The PDK used here is IHP SG13G2 with a modified .lib file: the timing, capacitance and power values were changed, while the .lef, .gds and wire RC files are unchanged. All results below are for the modified .lib, and differ from what the original PDK gives.

### config.mk
export PLATFORM = ihp-sg13g2
export DESIGN_NAME = f32_mult_ctrl
export DESIGN_NICKNAME = d
export VERILOG_FILES = /design/src/rtl/f32_pkg.sv /design/src/rtl/f32_classify.sv /design/src/rtl/f32_mult.sv /design/src/rtl/f32_mult_ctrl.sv
export SDC_FILE = /design/constraint.sdc
export NUM_CORES = 1
export LEC_CHECK = 0
export BUFFER_PORTS_ARGS = -buffer_cell sg13g2_buf_4
export CORE_MARGIN = 22
export CORE_UTILIZATION = 61
export CTS_BUF_LIST = sg13g2_buf_4
export CTS_CLUSTER_DIAMETER = 30
export CTS_CLUSTER_SIZE = 6
export DETAILED_ROUTE_END_ITERATION = 12
export HOLD_SLACK_MARGIN = 0.15
export LIB_FILES = /design/modified/sg13g2_stdcell_typ_1p20V_25C.lib
export PLACE_DENSITY = 0.84
export SLEW_MARGIN = 20
export SYNTH_ARGS = -nofsm -noshare
export SYNTH_HDL_FRONTEND = slang
export SYNTH_SLANG_ARGS = --single-unit
### constraint.sdc
create_clock -name clk -period 9.5 [get_ports clk]
set_input_delay 0.95 -clock clk [delete_from_list [all_inputs] [get_ports clk]]
set_output_delay 0.95 -clock clk [all_outputs]
set_load 0.05 [all_outputs]
### src/rtl/f32_pkg.sv
// Shared FP32 types, constants and field helpers for the multiplier front-end.
// Latency: n/a (declarations only).
// Backpressure: n/a.
package f32_pkg;

    localparam logic [31:0] QNAN    = 32'h7FC0_0000;
    localparam logic [31:0] POS_INF = 32'h7F80_0000;
    localparam int          BIAS    = 127;

    typedef enum logic [1:0] {ZERO, NORM, INF, NAN} fp_class_t;

    typedef enum logic [1:0] {IDLE, ISSUE, WAIT, OUT} ctrl_state_t;

    // Bit order matches out_flags: {nv, of, uf, to}.
    typedef struct packed {
        logic nv;
        logic of;
        logic uf;
        logic to;
    } flags_t;

    function automatic logic fp_sign(input logic [31:0] x);
        return x[31];
    endfunction

    function automatic logic [7:0] fp_exp(input logic [31:0] x);
        return x[30:23];
    endfunction

    function automatic logic [22:0] fp_man(input logic [31:0] x);
        return x[22:0];
    endfunction

    // Exponent field 0 is reported as ZERO, so subnormals are flushed.
    function automatic fp_class_t fp_class(input logic [31:0] x);
        if (fp_exp(x) == 8'hFF) begin
            return (fp_man(x) != 23'd0) ? NAN : INF;
        end else if (fp_exp(x) == 8'h00) begin
            return ZERO;
        end else begin
            return NORM;
        end
    endfunction

endpackage

### src/rtl/f32_classify.sv
// Screens an FP32 operand pair for cases the iterative core cannot handle.
// Latency: combinational.
// Backpressure: none; outputs follow a/b.
// Ports: a, b operands; bypass=1 when res/flags are final and the core is not needed.
module f32_classify
    import f32_pkg::*;
#(
    parameter logic [31:0] NAN_RES = QNAN
) (
    input  logic [31:0] a,
    input  logic [31:0] b,
    output logic        bypass,
    output logic [31:0] res,
    output flags_t      flags
);

    fp_class_t          ca;
    fp_class_t          cb;
    logic               s;
    logic signed [9:0]  es;

    always_comb begin
        ca     = fp_class(a);
        cb     = fp_class(b);
        s      = fp_sign(a) ^ fp_sign(b);
        es     = $signed({2'b00, fp_exp(a)}) + $signed({2'b00, fp_exp(b)})
               - $signed(10'(BIAS));
        bypass = 1'b1;
        res    = 32'h0;
        flags  = '0;
        // Priority order matters: NaN beats Inf*0, which beats plain Inf.
        if (ca == NAN || cb == NAN) begin
            res = NAN_RES;
        end else if ((ca == INF && cb == ZERO) || (ca == ZERO && cb == INF)) begin
            res      = NAN_RES;
            flags.nv = 1'b1;
        end else if (ca == INF || cb == INF) begin
            res = {s, POS_INF[30:0]};
        end else if (ca == ZERO || cb == ZERO) begin
            res = {s, 31'h0};
        end else if (es > 10'sd254) begin
            res      = {s, POS_INF[30:0]};
            flags.of = 1'b1;
        end else if (es < 10'sd1) begin
            res      = {s, 31'h0};
            flags.uf = 1'b1;
        end else begin
            bypass = 1'b0;
        end
    end

endmodule

### src/rtl/f32_mult.sv
// Iterative FP32 multiplier core for normal operands with in-range exponent.
// Latency: done pulses 4 cycles after start; p valid while done is high.
// Backpressure: none; start while busy is ignored.
// Ports: clk, rst_n (sync, active-low), start, a, b, done, p (truncated product).
module f32_mult
    import f32_pkg::*;
(
    input  logic        clk,
    input  logic        rst_n,
    input  logic        start,
    input  logic [31:0] a,
    input  logic [31:0] b,
    output logic        done,
    output logic [31:0] p
);

    logic [23:0] ma_q;
    logic [23:0] mb_q;
    logic [47:0] acc_q;
    logic [7:0]  exp_q;
    logic        sign_q;
    logic [1:0]  step_q;
    logic        busy_q;
    logic [5:0]  shamt;
    logic [47:0] pp;
    logic        norm;
    logic [7:0]  exp_out;

    // Multiplier consumed 6 bits per cycle; step 0 is folded into the start cycle.
    assign shamt = {2'b00, step_q, 2'b00} + {3'b000, step_q, 1'b0};
    assign pp    = ({24'b0, ma_q} * {42'b0, mb_q[shamt +: 6]}) << shamt;

    always_ff @(posedge clk) begin
        if (!rst_n) begin
            ma_q   <= '0;
            mb_q   <= '0;
            acc_q  <= '0;
            exp_q  <= '0;
            sign_q <= 1'b0;
            step_q <= '0;
            busy_q <= 1'b0;
            done   <= 1'b0;
        end else begin
            done <= 1'b0;
            if (start && !busy_q) begin
                ma_q   <= {1'b1, a[22:0]};
                mb_q   <= {1'b1, b[22:0]};
                acc_q  <= {24'b0, 1'b1, a[22:0]} * {42'b0, b[5:0]};
                // Caller guarantees the biased sum lands in 1..254, so 8-bit wrap is safe.
                exp_q  <= a[30:23] + b[30:23] - 8'(BIAS);
                sign_q <= a[31] ^ b[31];
                step_q <= 2'd1;
                busy_q <= 1'b1;
            end else if (busy_q) begin
                acc_q  <= acc_q + pp;
                step_q <= step_q + 2'd1;
                if (step_q == 2'd3) begin
                    busy_q <= 1'b0;
                    done   <= 1'b1;
                end
            end
        end
    end

    assign norm    = acc_q[47];
    assign exp_out = exp_q + {7'b0, norm};
    assign p       = {sign_q, exp_out, norm ? acc_q[46:24] : acc_q[45:23]};

endmodule

### src/rtl/f32_mult_ctrl.sv
// Operand sequencer: screens special cases locally, otherwise runs f32_mult.
// Latency: 1 cycle for bypassed pairs, 6 cycles for pairs sent to the core.
// Backpressure: one pair in flight; in_ready only in IDLE, OUT holds until out_ready.
// Ports: clk, rst (sync, active-high), in_valid/in_ready/in_a/in_b,
//        out_valid/out_ready/out_p/out_flags {nv, of, uf, to}.
module f32_mult_ctrl #(
    parameter int          TIMEOUT = 16,
    parameter logic [31:0] QNAN    = f32_pkg::QNAN
) (
    input  logic        clk,
    input  logic        rst,
    input  logic        in_valid,
    output logic        in_ready,
    input  logic [31:0] in_a,
    input  logic [31:0] in_b,
    output logic        out_valid,
    input  logic        out_ready,
    output logic [31:0] out_p,
    output logic [3:0]  out_flags
);

    import f32_pkg::*;

    localparam int CNT_W = $clog2(TIMEOUT + 1);

    ctrl_state_t       state_q, state_d;
    logic [31:0]       a_q, a_d, b_q, b_d;
    logic [31:0]       p_q, p_d;
    flags_t            flags_q, flags_d;
    logic [CNT_W-1:0]  cnt_q, cnt_d;
    logic              s;

    logic              cls_bypass;
    logic [31:0]       cls_res;
    flags_t            cls_flags;
    logic              core_start;
    logic              core_done;
    logic [31:0]       core_p;

    // Classify the live inputs so a bypassed result is ready the cycle after accept.
    f32_classify #(.NAN_RES(QNAN)) u_classify (
        .a      (in_a),
        .b      (in_b),
        .bypass (cls_bypass),
        .res    (cls_res),
        .flags  (cls_flags)
    );

    f32_mult u_core (
        .clk   (clk),
        .rst_n (~rst),
        .start (core_start),
        .a     (a_q),
        .b     (b_q),
        .done  (core_done),
        .p     (core_p)
    );

    assign s = a_q[31] ^ b_q[31];

    always_comb begin
        state_d    = state_q;
        a_d        = a_q;
        b_d        = b_q;
        p_d        = p_q;
        flags_d    = flags_q;
        cnt_d      = cnt_q;
        core_start = 1'b0;
        in_ready   = 1'b0;
        out_valid  = 1'b0;
        case (state_q)
            IDLE: begin
                in_ready = 1'b1;
                if (in_valid) begin
                    a_d = in_a;
                    b_d = in_b;
                    if (cls_bypass) begin
                        p_d     = cls_res;
                        flags_d = cls_flags;
                        state_d = OUT;
                    end else begin
                        state_d = ISSUE;
                    end
                end
            end
            ISSUE: begin
                core_start = 1'b1;
                cnt_d      = '0;
                state_d    = WAIT;
            end
            WAIT: begin
                cnt_d = cnt_q + 1'b1;
                if (core_done) begin
                    flags_d = '0;
                    // Mantissa carry at the top exponent rolls the core into the Inf/NaN encoding.
                    if (core_p[30:23] == 8'hFF) begin
                        p_d        = {s, POS_INF[30:0]};
                        flags_d.of = 1'b1;
                    end else begin
                        p_d = core_p;
                    end
                    state_d = OUT;
                end else if (cnt_q == CNT_W'(TIMEOUT - 1)) begin
                    p_d        = QNAN;
                    flags_d    = '0;
                    flags_d.to = 1'b1;
                    state_d    = OUT;
                end
            end
            OUT: begin
                out_valid = 1'b1;
                if (out_ready) begin
                    state_d = IDLE;
                end
            end
            default: state_d = IDLE;
        endcase
    end

    always_ff @(posedge clk) begin
        if (rst) begin
            state_q <= IDLE;
            a_q     <= '0;
            b_q     <= '0;
            p_q     <= '0;
            flags_q <= '0;
            cnt_q   <= '0;
        end else begin
            state_q <= state_d;
            a_q     <= a_d;
            b_q     <= b_d;
            p_q     <= p_d;
            flags_q <= flags_d;
            cnt_q   <= cnt_d;
        end
    end

    assign out_p     = p_q;
    assign out_flags = flags_q;

endmodule

### ihp-sg13g2_excerpts/config.mk
# From ihp-sg13g2/config.mk (excerpt)
# The design's config.mk overrides what is set with ?=.
export DONT_USE_CELLS += \
sg13g2_lgcp_1 \
sg13g2_sighold \
sg13g2_slgcp_1 \
sg13g2_dfrbp_2
export MIN_ROUTING_LAYER    ?= Metal2
export MAX_ROUTING_LAYER    ?= Metal5
### ihp-sg13g2_excerpts/tech.lef
# From ihp-sg13g2/lef/sg13g2_tech.lef (excerpt)
LAYER Metal1
  TYPE ROUTING ;
  DIRECTION HORIZONTAL ;
  PITCH 0.42 ;
  WIDTH 0.16 ;
END Metal1
LAYER Metal2
  TYPE ROUTING ;
  DIRECTION VERTICAL ;
  PITCH 0.48 ;
  WIDTH 0.20 ;
END Metal2
LAYER Metal3
  TYPE ROUTING ;
  DIRECTION HORIZONTAL ;
  PITCH 0.42 ;
  WIDTH 0.20 ;
END Metal3
LAYER Metal4
  TYPE ROUTING ;
  DIRECTION VERTICAL ;
  PITCH 0.48 ;
  WIDTH 0.20 ;
END Metal4
LAYER Metal5
  TYPE ROUTING ;
  DIRECTION HORIZONTAL ;
  PITCH 0.42 ;
  WIDTH 0.20 ;
END Metal5
# From ihp-sg13g2/lef/sg13g2_stdcell.lef (excerpt)
SITE CoreSite
  CLASS CORE ;
  SIZE 0.48 BY 3.78 ;
END CoreSite
### ihp-sg13g2_excerpts/setRC.tcl
# From ihp-sg13g2/setRC.tcl (excerpt)
# kohm/um and pF/um, for estimates until the routed wires are extracted.
set_layer_rc -layer Metal2 -resistance 2.53519E-03 -capacitance 1.69121E-04
set_layer_rc -layer Metal3 -resistance 1.54329E-03 -capacitance 1.82832E-04
set_layer_rc -layer Metal4 -resistance 6.31424E-04 -capacitance 1.66454E-04
set_layer_rc -layer Metal5 -resistance 6.84051E-04 -capacitance 8.57431E-05
set_wire_rc -signal -resistance 2.07259E-03 -capacitance 1.73072E-04
set_wire_rc -clock -resistance 2.48603E-03 -capacitance 1.44812E-04
### ihp-sg13g2_excerpts/modified/cells.lib
/* modified .lib: these are not the original PDK's values */
/* An excerpt, not the whole library; the values are the modified ones that the flow read. It holds,
   for a selection of cell families, the type with the most total area after synthesis of run 1. It
   also covers part of the worst setup path after synthesis of run 1. Delay tables are given for
   some arcs of that path, cut to the rows and columns near its slews and loads. Of an arc's
   conditions, only those that set its delay on the path are kept. The other tables are samples, cut
   to their first index points. Everything else is left out. */
/* /design/modified/sg13g2_stdcell_typ_1p20V_25C.lib (modified) */
library (sg13g2_stdcell_typ_1p20V_25C) {
  delay_model : table_lookup;
  capacitive_load_unit (1,pf);
  leakage_power_unit : "1pW";
  time_unit : "1ns";
  voltage_unit : "1V";
  input_threshold_pct_fall : 50;
  input_threshold_pct_rise : 50;
  nom_voltage : 1.2;
  output_threshold_pct_fall : 50;
  output_threshold_pct_rise : 50;
  slew_lower_threshold_pct_fall : 20;
  slew_lower_threshold_pct_rise : 20;
  slew_upper_threshold_pct_fall : 80;
  slew_upper_threshold_pct_rise : 80;
  power_lut_template (POWER_7x7ds1) {
    variable_1 : input_transition_time;
    variable_2 : total_output_net_capacitance;
  }
  lu_table_template (TIMING_DELAY_7x7ds1) {
    variable_1 : input_net_transition;
    variable_2 : total_output_net_capacitance;
  }
  power_lut_template (passive_POWER_7x1ds1) {
    variable_1 : input_transition_time;
  }
  cell (sg13g2_a21oi_1) {
    area : 9.072;
    cell_leakage_power : 56.0937;
    pin (Y) {
      direction : "output";
      function : "!((A1*A2)+B1)";
    }
    pin (A1) {
      direction : "input";
      capacitance : 0.00382768;
    }
    pin (A2) {
      direction : "input";
      capacitance : 0.00387285;
    }
    pin (B1) {
      direction : "input";
      capacitance : 0.00365543;
    }
  }
  cell (sg13g2_a21oi_2) {
    area : 14.5152;
    pin (Y) {
      direction : "output";
      function : "!((A1*A2)+B1)";
      timing () {
        related_pin : "A2";
        timing_sense : negative_unate;
        timing_type : combinational;
        cell_rise (TIMING_DELAY_7x7ds1) {
          index_1 ("0.0186, 0.0966");
          index_2 ("0.001, 0.0468, 0.078");
          values ( \
            "0.0693537, 0.252583, 0.375432", \
            "0.106826, 0.297644, 0.420666" \
          );
        }
      }
    }
    pin (A1) {
      direction : "input";
      capacitance : 0.00738256;
    }
    pin (A2) {
      direction : "input";
      capacitance : 0.00772196;
    }
    pin (B1) {
      direction : "input";
      capacitance : 0.00716294;
    }
  }
  cell (sg13g2_and2_1) {
    area : 9.072;
    cell_leakage_power : 104.584;
    pin (X) {
      direction : "output";
      function : "(A*B)";
    }
    pin (A) {
      direction : "input";
      capacitance : 0.00312735;
    }
    pin (B) {
      direction : "input";
      capacitance : 0.00311943;
    }
  }
  cell (sg13g2_and4_1) {
    area : 14.5152;
    pin (X) {
      direction : "output";
      function : "(A*B*C*D)";
      timing () {
        related_pin : "B";
        timing_sense : positive_unate;
        timing_type : combinational;
        cell_rise (TIMING_DELAY_7x7ds1) {
          index_1 ("0.0186, 0.0966");
          index_2 ("0.001, 0.0234, 0.039");
          values ( \
            "0.176065, 0.2909, 0.352953", \
            "0.216723, 0.331952, 0.394657" \
          );
        }
      }
    }
    pin (A) {
      direction : "input";
      capacitance : 0.00291482;
    }
    pin (B) {
      direction : "input";
      capacitance : 0.00306982;
    }
    pin (C) {
      direction : "input";
      capacitance : 0.00306416;
    }
    pin (D) {
      direction : "input";
      capacitance : 0.00307395;
    }
  }
  cell (sg13g2_buf_1) {
    area : 7.2576;
    cell_leakage_power : 48.5395;
    pin (X) {
      direction : "output";
      function : "A";
    }
    pin (A) {
      direction : "input";
      capacitance : 0.0028066;
    }
  }
  cell (sg13g2_buf_16) {
    area : 45.36;
    pin (X) {
      direction : "output";
      function : "A";
      timing () {
        related_pin : "A";
        timing_sense : positive_unate;
        timing_type : combinational;
        cell_rise (TIMING_DELAY_7x7ds1) {
          index_1 ("0.0966, 0.174, 0.3294");
          index_2 ("0.001, 0.3744");
          values ( \
            "0.0711436, 0.12827", \
            "0.0896998, 0.148358", \
            "0.116684, 0.178578" \
          );
        }
      }
    }
    pin (A) {
      direction : "input";
      capacitance : 0.0211419;
    }
  }
  cell (sg13g2_dfrbpq_1) {
    area : 48.9888;
    cell_leakage_power : 479.885;
    pin (Q) {
      direction : "output";
      function : "IQ";
      timing () {
        related_pin : "CLK";
        timing_sense : non_unate;
        timing_type : rising_edge;
        cell_rise (TIMING_DELAY_7x7ds1) {
          index_1 ("0.0186, 0.0966");
          index_2 ("0.001, 0.0234");
          values ( \
            "0.215711, 0.305747", \
            "0.267559, 0.358389" \
          );
        }
      }
    }
    pin (CLK) {
      direction : "input";
      capacitance : 0.00371137;
      internal_power () {
        rise_power (passive_POWER_7x1ds1) {
          index_1 ("0.0186, 0.0966, 0.174");
          values ( \
            "0.0115991, 0.0111935, 0.0112212" \
          );
        }
      }
    }
    pin (D) {
      direction : "input";
      capacitance : 0.00190229;
    }
    pin (RESET_B) {
      direction : "input";
      capacitance : 0.00681612;
    }
    ff (IQ,IQN) {
      clear : "RESET_B'";
      clocked_on : "CLK";
      next_state : "D";
    }
  }
  cell (sg13g2_inv_1) {
    area : 5.4432;
    cell_leakage_power : 28.9815;
    pin (Y) {
      direction : "output";
      function : "!(A)";
      timing () {
        related_pin : "A";
        timing_sense : negative_unate;
        timing_type : combinational;
        cell_rise (TIMING_DELAY_7x7ds1) {
          index_1 ("0.0186, 0.0966, 0.174");
          index_2 ("0.001, 0.0234, 0.039");
          values ( \
            "0.0160405, 0.0662196, 0.0999469", \
            "0.0310701, 0.0993556, 0.134427", \
            "0.0385783, 0.125603, 0.164765" \
          );
        }
      }
    }
    pin (A) {
      direction : "input";
      capacitance : 0.00435852;
    }
  }
  cell (sg13g2_mux2_1) {
    area : 18.144;
    cell_leakage_power : 130.56;
    pin (X) {
      direction : "output";
      function : "(!S*A0)+(S*A1)";
      timing () {
        related_pin : "S";
        timing_sense : negative_unate;
        timing_type : combinational;
        when : "(A0 * !A1)";
        cell_fall (TIMING_DELAY_7x7ds1) {
          index_1 ("0.0186, 0.0966, 0.174");
          index_2 ("0.001, 0.0234");
          values ( \
            "0.121974, 0.180122", \
            "0.151353, 0.209437", \
            "0.170074, 0.228055" \
          );
        }
      }
    }
    pin (A0) {
      direction : "input";
      capacitance : 0.00344788;
    }
    pin (A1) {
      direction : "input";
      capacitance : 0.00357692;
    }
    pin (S) {
      direction : "input";
      capacitance : 0.00626238;
    }
  }
  cell (sg13g2_nand2_1) {
    area : 7.2576;
    cell_leakage_power : 63.3716;
    pin (Y) {
      direction : "output";
      function : "!(A*B)";
      timing () {
        related_pin : "A";
        timing_sense : negative_unate;
        timing_type : combinational;
        cell_rise (TIMING_DELAY_7x7ds1) {
          index_1 ("0.0186, 0.0966, 0.174");
          index_2 ("0.001, 0.0234, 0.039");
          values ( \
            "0.0238539, 0.0912033, 0.136601", \
            "0.0458909, 0.135989, 0.183006", \
            "0.0568883, 0.171473, 0.224106" \
          );
        }
      }
      internal_power () {
        related_pin : "B";
        rise_power (POWER_7x7ds1) {
          index_1 ("0.0186, 0.0966");
          index_2 ("0.001, 0.0234, 0.039");
          values ( \
            "0.00172634, 0.00185691, 0.00183506", \
            "0.00159133, 0.00173643, 0.00174103" \
          );
        }
      }
    }
    pin (A) {
      direction : "input";
      capacitance : 0.00395372;
    }
    pin (B) {
      direction : "input";
      capacitance : 0.00408002;
    }
  }
  cell (sg13g2_nor2_1) {
    area : 7.2576;
    cell_leakage_power : 74.6312;
    pin (Y) {
      direction : "output";
      function : "!(A+B)";
    }
    pin (A) {
      direction : "input";
      capacitance : 0.00392248;
    }
    pin (B) {
      direction : "input";
      capacitance : 0.00376559;
    }
  }
  cell (sg13g2_nor4_2) {
    area : 21.7728;
    pin (Y) {
      direction : "output";
      function : "!(A+B+C+D)";
      timing () {
        related_pin : "D";
        timing_sense : negative_unate;
        timing_type : combinational;
        cell_fall (TIMING_DELAY_7x7ds1) {
          index_1 ("0.0186, 0.0966, 0.174");
          index_2 ("0.001, 0.0468, 0.078");
          values ( \
            "0.0238168, 0.0769048, 0.111733", \
            "0.0477538, 0.124178, 0.161804", \
            "0.0602287, 0.159621, 0.203613" \
          );
        }
      }
    }
    pin (A) {
      direction : "input";
      capacitance : 0.00742896;
    }
    pin (B) {
      direction : "input";
      capacitance : 0.00737514;
    }
    pin (C) {
      direction : "input";
      capacitance : 0.00731696;
    }
    pin (D) {
      direction : "input";
      capacitance : 0.00713882;
    }
  }
  cell (sg13g2_o21ai_1) {
    area : 9.072;
    cell_leakage_power : 59.5208;
    pin (Y) {
      direction : "output";
      function : "!((A1+A2)*B1)";
      timing () {
        related_pin : "A1";
        timing_sense : negative_unate;
        timing_type : combinational;
        cell_fall (TIMING_DELAY_7x7ds1) {
          index_1 ("0.0186, 0.0966, 0.174, 0.3294");
          index_2 ("0.001, 0.0234");
          values ( \
            "0.0639529, 0.19511", \
            "0.101033, 0.243646", \
            "0.124043, 0.284691", \
            "0.153829, 0.351278" \
          );
        }
      }
    }
    pin (A1) {
      direction : "input";
      capacitance : 0.00350641;
    }
    pin (A2) {
      direction : "input";
      capacitance : 0.00347422;
    }
    pin (B1) {
      direction : "input";
      capacitance : 0.00333802;
    }
  }
  cell (sg13g2_or2_1) {
    area : 9.072;
    cell_leakage_power : 75.8307;
    pin (X) {
      direction : "output";
      function : "(A+B)";
      timing () {
        related_pin : "B";
        timing_sense : positive_unate;
        timing_type : combinational;
        cell_fall (TIMING_DELAY_7x7ds1) {
          index_1 ("0.0186, 0.0966, 0.174, 0.3294");
          index_2 ("0.001, 0.0234");
          values ( \
            "0.121283, 0.212621", \
            "0.166348, 0.258906", \
            "0.198309, 0.293004", \
            "0.244934, 0.343885" \
          );
        }
      }
    }
    pin (A) {
      direction : "input";
      capacitance : 0.00325875;
    }
    pin (B) {
      direction : "input";
      capacitance : 0.0030322;
    }
  }
  cell (sg13g2_tiehi) {
    area : 7.2576;
    cell_leakage_power : 37.1623;
    pin (L_HI) {
      direction : "output";
      function : "1";
    }
  }
  cell (sg13g2_xnor2_1) {
    area : 14.5152;
    cell_leakage_power : 83.7498;
    pin (Y) {
      direction : "output";
      function : "!(A^B)";
      timing () {
        related_pin : "A";
        timing_sense : non_unate;
        timing_type : combinational;
        cell_rise (TIMING_DELAY_7x7ds1) {
          index_1 ("0.0186, 0.0966");
          index_2 ("0.001, 0.0234, 0.039");
          values ( \
            "0.069627, 0.238611, 0.353724", \
            "0.10488, 0.279786, 0.395365" \
          );
        }
      }
      internal_power () {
        related_pin : "B";
        rise_power (POWER_7x7ds1) {
          index_1 ("0.0186, 0.0966");
          index_2 ("0.001, 0.0234, 0.039");
          values ( \
            "0.00707965, 0.00705022, 0.00688961", \
            "0.00677955, 0.00691986, 0.00688576" \
          );
        }
      }
    }
    pin (A) {
      direction : "input";
      capacitance : 0.0062964;
    }
    pin (B) {
      direction : "input";
      capacitance : 0.00569891;
    }
  }
}
# results with the modified .lib
# The excerpt's cells in the synthesized netlist of run 1
# synth_cell_usage
lib_cell,n,area_um2
dfrbpq_1,215,10532.6
xnor2_1,389,5646.4
nand2_1,768,5573.8
a21oi_1,344,3120.8
o21ai_1,333,3021.0
buf_1,406,2946.6
nor2_1,345,2503.9
and2_1,148,1342.7
mux2_1,67,1215.6
or2_1,87,789.3
inv_1,137,745.7
and4_1,13,188.7
buf_16,1,45.4
a21oi_2,3,43.5
nor4_2,2,43.5
tiehi,1,7.3
other types (22),965,11467.9
total,4224,49234.6

# Worst setup path after synthesis of run 1, arc by arc
# No wires, ideal clock.
# synth_path_start
kind,reg2reg
launch_clock_arrival_ns,0.0000
# synth_arcs
lib_cell,pins,edge_in_out,in_slew_ns,fanout,load_pF,cell_delay_ns
dfrbpq_1,CLK -> Q,rise -> rise,0.0000,1,0.0215,0.2856
buf_16,A -> X,rise -> rise,0.1322,7,0.0427,0.0862
mux2_1,S -> X,rise -> fall,0.0226,1,0.0104,0.1480
buf_8,A -> X,fall -> fall,0.0500,9,0.0354,0.0686
a22oi_1,A1 -> Y,fall -> rise,0.0226,1,0.0048,0.1058
buf_4,A -> X,rise -> rise,0.1139,4,0.0205,0.1030
xnor2_1,A -> Y,rise -> rise,0.0315,4,0.0196,0.2170
xnor2_1,B -> Y,rise -> rise,0.2438,5,0.0213,0.3346
xor2_1,B -> X,rise -> rise,0.2950,1,0.0057,0.2298
xnor2_1,B -> Y,rise -> rise,0.1210,5,0.0220,0.2785
xor2_1,A -> X,rise -> rise,0.2746,5,0.0218,0.3582
a22oi_1,A1 -> Y,rise -> fall,0.2881,1,0.0035,0.1820
[... 20 more ...],--,--,--,--,--,--
a21oi_2,A1 -> Y,rise -> fall,0.2429,3,0.0122,0.1725
or2_1,B -> X,fall -> fall,0.1228,2,0.0078,0.2054
a22oi_1,A2 -> Y,fall -> rise,0.0620,2,0.0067,0.1523
o21ai_1,A1 -> Y,rise -> fall,0.1399,1,0.0044,0.1370
buf_4,A -> X,fall -> fall,0.0811,4,0.0174,0.0790
o21ai_1,A2 -> Y,fall -> rise,0.0230,2,0.0079,0.1499
a21o_1,A2 -> X,rise -> rise,0.1576,1,0.0048,0.2029
buf_4,A -> X,rise -> rise,0.0510,4,0.0145,0.0754
and4_1,B -> X,rise -> rise,0.0252,1,0.0074,0.2122
nor4_2,D -> Y,rise -> fall,0.0771,2,0.0063,0.0500
or3_1,C -> X,fall -> fall,0.0565,1,0.0076,0.2096
a21oi_2,A2 -> Y,fall -> rise,0.0680,1,0.0019,0.0967
# synth_path_end
t_arrival_ns,7.6675
required_time_ns,9.3198
path_slack_ns,1.6522

# results with the modified .lib
==> results of run 1 <==
layout make-up:
type | count | area (µm²)
Inverter | 137 | 745.7
Clock inverter | 44 | 301.2
Timing Repair Buffer | 432 | 3959
Clock buffer | 81 | 1176
Fill cell | 4307 | 26600
Tie cell | 215 | 1560
Sequential cell | 215 | 10530
Multi-Input combinational cell | 3425 | 34480
timing repair:
| action | CTS | global route |
|---|---|---|
| resized for setup | 0 | 2 |
| endpoints found under the setup margin | 3 | 7 |
| pin swaps | 8 | 34 |
| cloned | 0 | 0 |
| setup buffers | 17 | 68 |
metal layers:
| layer | up-vias | global-route usage [%] |
|---|---|---|
| Metal4 | 33 | 0.8130 |
| Metal1 | 14710 | - |
| Metal5 | - | 0.1335 |
| Metal3 | 1164 | 20.60 |
| Metal2 | 12770 | 29.80 |
cells by family (layout without fill, tap and decap cells):
kind of cell    Yosys count  count (layout)  synth area share, %
compound gates          998             998                20.69
buf+inv                 583             694                8.590
xor+xnor                518             518                15.27
other cells               1             215              0.01474
mux                      77              77                3.243
simple gates           1832            1832                30.80
flops                   215             215                21.39
metrics by stage:
step | TNS, ps | utilization [%] | instance area [µm²]
after global placement | -159.3 | 63.76 | 50590
after CTS | 0 | 65.79 | 52210
after floorplan | 0 | - | 50790
after global routing | -110.0 | 66.48 | 52750
after detailed placement | -1164 | 63.76 | 50590
final | 0 | 66.48 | 52750
registers in the layout (all words and copies together) (netlist names):
name / flops
a_q: 32
b_q: 32
cnt_q: 5
out_flags: 4
out_p: 32
state_q: 2
u_core.acc_q: 48
u_core.busy_q: 1
u_core.done: 1
u_core.exp_q: 8
u_core.ma_q: 23
u_core.mb_q: 24
u_core.sign_q: 1
u_core.step_q: 2
where the power goes:
group / switching [µW] / internal [µW]
clock: 344 / 293
sequential: 41.0 / 1340
combinational: 273 / 120
total: 657 / 1760
critical path, delay by kind of cell (launching register included):
family          cells  cell delay [ps]
compound gates     22             5010
mux                 2              560
flops               1              320
buf+inv             5              650
xor+xnor            2              700
simple gates        9             1580
final timing paths:
path / from / slack (ps) / end / cells after the start
setup / recovery: u_core.step_q[0] / 470 / u_core.acc_q[47] / 40
hold / removal: out_p[24] / 420 / out_p[24] / 2
setup reg to reg: u_core.step_q[0] / 470 / u_core.acc_q[47] / 40
hold reg to reg: out_p[24] / 420 / out_p[24] / 2
placed cells by master, fill, tap and decap left out, types with 2 or more instances in the layout:
cell type / Yosys / layout
and3_1: 28 / 28
or3_1: 26 / 26
nor4_2: 2 / 2
o21ai_1: 333 / 333
xnor2_1: 389 / 389
mux4_1: 10 / 10
nor2b_1: 52 / 52
nor3_1: 90 / 90
nor2_1: 345 / 345
nand2_1: 768 / 768
a21oi_2: 3 / 4
inv_2: 0 / 22
or4_1: 5 / 5
a22oi_1: 121 / 121
tiehi: 1 / 215
and2_1: 148 / 148
nand4_1: 58 / 58
buf_4: 12 / 186
nand3_1: 75 / 75
nand3b_1: 12 / 12
dfrbpq_1: 215 / 214
inv_1: 137 / 155
a21o_1: 94 / 94
mux2_1: 67 / 67
nand2b_1: 75 / 75
buf_1: 406 / 293
a221oi_1: 103 / 103
nor4_1: 44 / 44
inv_4: 0 / 4
xor2_1: 129 / 129
or2_1: 87 / 87
buf_2: 22 / 34
and4_1: 13 / 13
a21oi_1: 344 / 343
==> results.md, run 1 <==
- Avg WL per Cell: 23.44 µm
- WHS: 421.9 ps
- Metal3 WL: roughly 47 mm
- Routed wl Metal4: 8.173 mm
- #FFs+latches synth: 215
- Synth area leaders: dfrbpq_1 21%, xnor2_1 11%, nand2_1 11%, a21oi_1 6.3%, o21ai_1 6.1%
- Worst path max stage delay: 380 ps
- WP data arrival: 9190 ps
- Die area: 0.1077 mm²
- Status: complete, but fails checks
- Syn avg cell area: 11.66 µm²
- Max FO, Critical Path: 8
- Share of the synthesized area in the top cell type: 21.39%
- Clock Latency Late Sink: 350 ps
- Unrepaired setup endpoints after global routing: true
- Final ANT Viol Nets: 0
- Die height: 328.1 µm
- Top-count cell post-synth: nand2_1
- Vias: 28680
- Most frequent cell on the critical path: a221oi_1
- Area leader, netlist: dfrbpq_1
- GR Util All Layers: 12.59%
- Grt ovf: 0
- Routed WL: 106.6 mm
- Antenna violations before repair: 0
- Residual DRC: 0
- Port bufs: 105
- Max-fanout violation count: 1
- Worst Tran Pin Value: 694.9 ps
- Clk slew on worst S/H paths: roughly 30 ps
- Die X: ~330 µm
- Initial Util: 62.05%
- Max VDD drop: ~0.0024 V
- Gate Count Post-Synth: 4224
- Mapped cell area: 0.04924 mm²
- Largest net degree at the start of global routing: 17
- Lkg Pwr: 1.191 µW
- Proportion of layout cells with a drive suffix above 1: between 5 and 6%
- Slowest CP cell: mux4_1
- Unique masters post-synth: 38
- Pwr/cell area: 45.79 mW/mm²
- Synth-to-layout area growth: 7.134%
- PnR worst setup slack: about 470 ps
- Core outline area: about 0.08 mm²
- Placed Cells incl. Taps: around 4300
- Final hold violations: 0
- Routability cong.: between 0.5 and 0.6
- Main flop type after synthesis: dfrbpq_1
- Register area share after synthesis: a little over a fifth
- Most frequent cells after synthesis: 768 x nand2_1, 406 x buf_1, 389 x xnor2_1
- Post-layout minimum cycle time: 9034 ps
- I/O pins: 106
- Crit path required time: 9660 ps
- ANT cells: 0
- Sinks on the clock net: 215
- DP Wirelength: 86.85 mm
- 1st-iter DRT viols: 1741
- Hold crit path type: register to register
- CP Launch Type: register
- Post-layout nets: 4575
- Post-Place Setup Slack: -561.4 ps
- Fmax: 0.1107 GHz
- DRT Metal2 WL: between 50 and 60 mm
- First-pass GRT wire length: approximately 170 mm
- Tapcell count: 0
- Number of global-route vias before repair: 27130
- H-tree levels: 4
- Clk_skew: between 20 and 30 ps
- Setup Viol. Count Final: 0
- Slew Limit Fails: 0
- Pre-antenna DRT Iters: 7
- Synth Warn #: 1
- Clock buffer depth: 3
- Uppermost routed layer: Metal5
- Vias/cell: around 6.3
- Final period util: 95.09%
- CTS tree: done
- Worst setup path class: register to register
- Non-Filler Instances: 4549
- Hold_buf cts: 0
- Max-slew headroom: 72.29%
- CTS Root Cell: buf_4
- CTS buffer count: 81
- Crit end category: register
- Failing checks: fanout limit
- Max-Cap Viols: 0
- # rows: 74
- Final Power: roughly 2400 µW
Power figures use the tool's default switching activity.
==> inputs of run 2 (changes only) <==
--- a/config.mk
+++ b/config.mk
@@ -5,16 +5,17 @@
 export SDC_FILE = /design/constraint.sdc
 export NUM_CORES = 1
 export LEC_CHECK = 0
+export ABC_CLOCK_PERIOD_IN_PS = 9500
 export BUFFER_PORTS_ARGS = -buffer_cell sg13g2_buf_4
 export CORE_MARGIN = 22
-export CORE_UTILIZATION = 61
+export CORE_UTILIZATION = 57
 export CTS_BUF_LIST = sg13g2_buf_4
 export CTS_CLUSTER_DIAMETER = 30
 export CTS_CLUSTER_SIZE = 6
 export DETAILED_ROUTE_END_ITERATION = 12
 export HOLD_SLACK_MARGIN = 0.15
 export LIB_FILES = /design/modified/sg13g2_stdcell_typ_1p20V_25C.lib
-export PLACE_DENSITY = 0.84
+export PLACE_DENSITY = 0.79
 export SLEW_MARGIN = 20
 export SYNTH_ARGS = -nofsm -noshare
 export SYNTH_HDL_FRONTEND = slang
# results with the modified .lib
==> run 2 against run 1 <==
Effect of this change: the run still ends with fanout limit unresolved; die area increased by 6.1%; first-iteration DRC count grew 13%; largest power group unchanged; largest cell class unchanged; setup slack gained 53 ps.
==> results.md, run 2 (same netlist as run 1, synthesis figures left out) <==
- CTS Root Cell: buf_4
- ANT cells: 0 (unchanged)
- Tapcell count: 0 (unchanged)
- Max reg flops: 48 (unchanged)
- Setup crit end: u_core.acc_q[47]
- Non-Filler Instances: 4570 (+0.46%)
- Most frequent cell on the critical path: o21ai_1
- CP bufs+invs: 7 (+2)
- Die X: 337.9 µm (+3.0%)
- Final ANT Viol Nets: 0 (unchanged)
- Post-DP Area: 0.05061 mm² (about the same)
- Proportion of layout cells with a drive suffix above 1: 5.842% (+0.19 points)
- Synth-to-layout area growth: 7.631%
- Sequential cell area: 0.01053 mm² (unchanged)
- Core outline area: 0.08550 mm² (+7.8%)
- Final period util: 94.53% (-0.56 points)
- Clock buffer depth: 3 (unchanged)
- Clock Power Share: 28.6% (+2.2 points)
- Die area: 0.1142 mm² (+6.1%)
- GR Util All Layers: 12.07% (-0.52 points)
- DP Wirelength: 88.24 mm (+1.6%)
- Fill cell count: 4904 (+14%)
- First-pass GRT wire length: 167.3 mm (+0.50%)
- Vias: 28630 (-0.18%)
- DRT Metal2 WL: 51.41 mm (+1.4%)
- Failing checks: fanout limit
- Final Core Density: 61.98% (-4.5 points)
- Largest net degree at the start of global routing: 17 (unchanged)
- Slew Limit Fails: 0 (unchanged)
- Max VDD drop: 0.001207 V (-49%)
- Final hold violations: 0 (unchanged)
- Max-Cap Viols: 0 (unchanged)
- CP Launch Type: register
- Max FO, Critical Path: 8 (unchanged)
- Post-layout nets: 4578 (+0.066%)
- Most common cell after layout, fill and taps aside: nand2_1
- CP Launch Point: u_core.step_q[1]
- Die height: 337.9 µm (+3.0%)
- Initial Util: 57.59% (-4.5 points)
- Pwr/cell area: 47.03 mW/mm² (+2.7%)
- Clock Latency Late Sink: 390 ps (+40 ps)
- Post-layout minimum cycle time: 8980 ps (-53.31 ps)
- Total internal power: 1810 µW (+3.0%)
- # rows: 77 (+4.1%)
- Max-fanout violation count: 1 (unchanged)
- Status: complete, but fails checks
- Sinks on the clock net: 215 (unchanged)
- H-tree levels: 4 (unchanged)
- Vias/cell: 6.264 (-0.64%)
- I/O pins: 106 (unchanged)
- Lkg Pwr: 1.411 µW (+19%)
- RR Startpoint: u_core.step_q[1]
- R2R setup slack: 520 ps (+50 ps)
- Placed Cells incl. Taps: 4342 (+0.069%)
- CP Depth: 42 (+5.0%)
- Avg WL per Cell: 23.58 µm (+0.60%)
- Reg power frac: 55.5% (-1.9 points)
- CTS buffer count: 82 (+1.2%)
- Fmax: 0.1114 GHz (+0.59%)
- Antenna violations before repair: 0 (unchanged)
- Sw frac: 27.31% (+0.10 points)
- Pre-antenna DRT Iters: 5 (-2)
- Clk slew on worst S/H paths: 40 ps (about the same)
- Comb power frac: 15.9% (-0.3 points)
- Max-slew headroom: 72.97% (+0.69 points)
- Net Switching: 680.7 µW (+3.6%)
- WHS: 423.4 ps (+1.489 ps)
- Multi-input logic area: 0.03448 mm² (unchanged)
- Crit path required time: 9700 ps (+40 ps)
- Setup TNS: 0 ps (unchanged)
- Number of global-route vias before repair: 27030 (-0.38%)
- Worst path max stage delay: 360 ps (-20 ps)
- Grt ovf: 0 (unchanged)
- 1st-iter DRT viols: 1968 (+13%)
- Final instance area: 0.05300 mm² (+0.46%)
- Worst setup path class: register to register
- Crit end category: register
- Routability cong.: 0.5317 (-2.9%)
- Most frequent cells in the layout: 768 x nand2_1, 389 x xnor2_1, 345 x nor2_1
- Delay-heaviest family, CP: compound AO/OA/AOI/OAI gates
- CTS tree: done
- Routed wl Metal4: 7.534 mm (-7.8%)
- Worst Reg-to-Reg Cells: 42 (+5.0%)
- Port bufs: 105 (unchanged)
- Reg-to-Reg End: u_core.acc_q[47]
- Routed WL: 107.8 mm (+1.1%)
- Worst Tran Pin Value: 677.6 ps (-17.28 ps)
- Residual DRC: 0 (unchanged)
- Unrepaired setup endpoints after global routing: true
- Setup Viol. Count Final: 0 (unchanged)
- Metal3 WL: 48.74 mm (+3.1%)
- Hold crit path type: register to register
- Clk_skew: 27.79 ps (+0.6502 ps)
- WP data arrival: 9180 ps (about the same)
- Top reg by flops: u_core.acc_q
- Hold_buf cts: 0 (unchanged)
- Slowest CP cell: dfrbpq_2
==> run 2: worst min path at each step <==
stage,startpoint,endpoint,slack [ps],cells after the start
floorplan,u_core.sign_q,u_core.sign_q,390,2
global placement,u_core.sign_q,u_core.sign_q,400,2
detailed placement,out_p[28],out_p[28],410,2
CTS,out_p[28],out_p[28],430,2
global route,b_q[15],u_core.mb_q[15],440,2
finish,u_core.sign_q,u_core.sign_q,420,2
==> run 2: routing by layer <==
metal,vias to the layer above,GRT usage [%],share of wire [%]
Metal3,1045,20.11,45
Metal2,12830,28.30,48
Metal5,-,0,0.067
Metal4,10,0.7247,7.0
Metal1,14750,-,-
==> run 2: repair_timing <==
action                     4_1_cts  5_1_grt
setup buffers                   11       73
resized for setup                0        2
pin swaps                        6       32
setup endpoints to repair        2        9
==> run 2: worst reg2reg max path, delay by kind of cell, from the launching register on <==
kind            cells  stage delay, ps
buf+inv             7             980
xor+xnor            1             290
simple gates       11            1990
mux                 2             410
compound gates     21            4770
flops               1             360
==> run 2: layout make-up <==
type / count / area share (%)
Clock buffer: 97 / 2.657
Clock inverter: 47 / 0.5820
Inverter: 137 / 1.407
Multi-Input combinational cell: 3425 / 65.05
Sequential cell: 215 / 19.88
Tie cell: 215 / 2.944
Timing Repair Buffer: 434 / 7.481
==> run 2: power groups by stage <==
stage / clock [µW] / sequential [µW] / combinational, µW
final: 713 / 1380 / 395
after global routing: 769 / 1390 / 432
after CTS: 718 / 1380 / 390
after detailed placement: 0 / 1400 / 389
after global placement: 0 / 1390 / 384
after floorplan: 0 / 1380 / 293
==> run 2: metrics by stage <==
| stage | setup WS [ps] | total power (µW) |
|---|---|---|
| 5_1_grt | -48.18 | 2589 |
| 3_3_place_gp | 51.85 | 1779 |
| 4_1_cts | 31.72 | 2492 |
| 6_report | 519.7 | 2492 |
| 3_5_place_dp | -187.8 | 1784 |
| 2_1_floorplan | 1652 | 1672 |
==> inputs of run 3 (changes only) <==
--- a/config.mk
+++ b/config.mk
@@ -15,6 +15,7 @@
 export DETAILED_ROUTE_END_ITERATION = 12
 export HOLD_SLACK_MARGIN = 0.15
 export LIB_FILES = /design/modified/sg13g2_stdcell_typ_1p20V_25C.lib
+export MAX_ROUTING_LAYER = Metal4
 export PLACE_DENSITY = 0.79
 export SLEW_MARGIN = 20
 export SYNTH_ARGS = -nofsm -noshare
# results with the modified .lib
==> run 3 against run 2 <==
Effect of this change: the run still ends with fanout limit unresolved; clock-buffer cell count unchanged; total power about the same; via count increased by 0.29%; combinational power about the same; clock power about the same; register-to-register slack got worse by 20 ps; highest routed layer is now Metal4; non-clock buffer count unchanged; first-iteration DRC count increased by 1.1%; sequential cell count unchanged; sequential power about the same; largest cell class unchanged; cell area about the same.
==> results.md, run 3 (same netlist as run 1, synthesis figures left out) <==
- Status: complete, but fails checks
- Failing checks: fanout limit
- DRT Metal2 WL: 51.45 mm (about the same)
- Setup Viol. Count Final: 0 (unchanged)
- Final hold violations: 0 (unchanged)
- Sinks on the clock net: 215 (unchanged)
- Most frequent cell on the critical path: o21ai_1
- Antenna violations before repair: 0 (unchanged)
- CP Launch Type: register
- Clock Latency Late Sink: 390 ps (about the same)
- Most frequent cells in the layout: 768 x nand2_1, 389 x xnor2_1, 345 x nor2_1
- Setup TNS: 0 ps (unchanged)
- CTS buffer count: 82 (unchanged)
- Crit end category: register
- Avg WL per Cell: 23.67 µm (+0.38%)
- Post-layout nets: 4578 (unchanged)
- Max FO, Critical Path: 8 (unchanged)
- Max-Cap Viols: 0 (unchanged)
- Pre-antenna DRT Iters: 5 (unchanged)
- GR Util All Layers: 16.67% (+4.6 points)
- Max-slew headroom: 73.22% (+0.24 points)
- Unrepaired setup endpoints after global routing: true
- Vias: 28710 (+0.29%)
- Routability cong.: 0.6615 (+24%)
- Slew Limit Fails: 0 (unchanged)
- Synth-to-layout area growth: 7.643% (about the same)
- 1st-iter DRT viols: 1990 (+1.1%)
- WHS: 424.3 ps (+0.8840 ps)
- R2R setup slack: 500 ps (-20 ps)
- Die height: 337.9 µm (unchanged)
- Worst path max stage delay: 360 ps (about the same)
- Max VDD drop: 0.001207 V (about the same)
- Routed WL: 108.2 mm (+0.40%)
- Uppermost routed layer: Metal4
- Die area: 0.1142 mm² (unchanged)
- Top reg by flops: u_core.acc_q
- Number of global-route vias before repair: 27240 (+0.78%)
- Lkg Pwr: 1.411 µW (unchanged)
- Metal3 WL: 49.22 mm (+0.99%)
- Initial Util: 57.59% (unchanged)
- Max-fanout violation count: 1 (unchanged)
- Clock buffer depth: 3 (unchanged)
- Max reg flops: 48 (unchanged)
- H-tree levels: 4 (unchanged)
- Fmax: 0.1111 GHz (-0.19%)
- Vias/cell: 6.281 (+0.27%)
- CTS tree: done
- Pwr/cell area: 47.04 mW/mm² (about the same)
- Clk_skew: 23.79 ps (-3.997 ps)
- CTS Root Cell: buf_4
- Clk slew on worst S/H paths: 40 ps (about the same)
- Crit path required time: 9710 ps (about the same)
- Most common cell after layout, fill and taps aside: nand2_1
- Worst setup path class: register to register
- I/O pins: 106 (unchanged)
- Proportion of layout cells with a drive suffix above 1: 5.842% (unchanged)
- Residual DRC: 0 (unchanged)
- First-pass GRT wire length: 167.4 mm (about the same)
- WP data arrival: 9200 ps (+20 ps)
- Post-layout minimum cycle time: 8997 ps (+16.75 ps)
- Final ANT Viol Nets: 0 (unchanged)
- Worst Tran Pin Value: 671.6 ps (-6.067 ps)
- DP Wirelength: 88.24 mm (unchanged)
- Die X: 337.9 µm (unchanged)
- Port bufs: 105 (unchanged)
- Routed wl Metal4: 7.518 mm (-0.21%)
- Largest net degree at the start of global routing: 17 (unchanged)
- Grt ovf: 0 (unchanged)
- # rows: 77 (unchanged)
- Hold crit path type: register to register
- Core outline area: 0.08550 mm² (unchanged)
- Final period util: 94.71% (+0.18 points)
- Slowest CP cell: dfrbpq_2
- Tapcell count: 0 (unchanged)
-- run 3: changes by cell type in the layout (fill, tap and decap cells not counted) --
| cell | before | now |
|---|---|---|
| antennanp | 0 | 1 |
-- run 3: layer usage --
layer	track usage (%)	up-vias
Metal3	20.20	1076
Metal5	-	-
Metal2	28.13	12900
Metal4	0.7472	0
Metal1	-	14730
-- run 3: critical path: cells and delay by family (launching register included) --
kind	cells	cell delay, ps
xor gates and xnor gates	1	290
muxes	2	410
buffers and inverters	7	970
DFF	1	360
and+or+nand+nor	11	2020
AOI/OAI and AO/OA	21	4780
-- run 3: worst paths after layout --
check | startpoint | depth (start not counted) | endpoint
min reg2reg | u_core.sign_q | 2 | u_core.sign_q
max reg2reg | u_core.step_q[1] | 42 | u_core.acc_q[47]
min | u_core.sign_q | 2 | u_core.sign_q
max | u_core.step_q[1] | 42 | u_core.acc_q[47]
-- run 3: repair_timing --
action                                  4_1_cts  5_1_grt
endpoints found under the setup margin        2        9
gates resized for setup                       0        2
setup buffers                                11       73
pin swaps                                     6       32
hold buffers                                  0        0
-- run 3: area by class of cell --
cell class | count | area (µm²)
antenna | 1 | 5.443
clock buffer | 97 | 1408
clock inverter | 47 | 308.4
fill | 4901 | 32500
inverter | 137 | 745.7
multi-input combinational | 3425 | 34480
sequential | 215 | 10530
tie | 215 | 1560
timing repair buffer | 434 | 3964
-- run 3: metrics by stage --
step	worst slack [ps]	cell area, µm²	utilization [%]	cells	total power, µW
4_1_cts	31.72	52420	61.30	4497	2492
5_1_grt	-57.85	53000	61.98	4570	2589
6_report	503.0	53000	61.99	4571	2493
3_3_place_gp	51.85	50610	59.19	4342	1779
2_1_floorplan	1652	50790	-	4438	1672
3_5_place_dp	-187.8	50610	59.19	4342	1784
-- run 3: power by group --
part           internal, µW  total (µW)  switching (µW)
combinational           120         396             275
sequential             1340        1380            39.2
clock                   346         714             367
total                  1810        2490             682
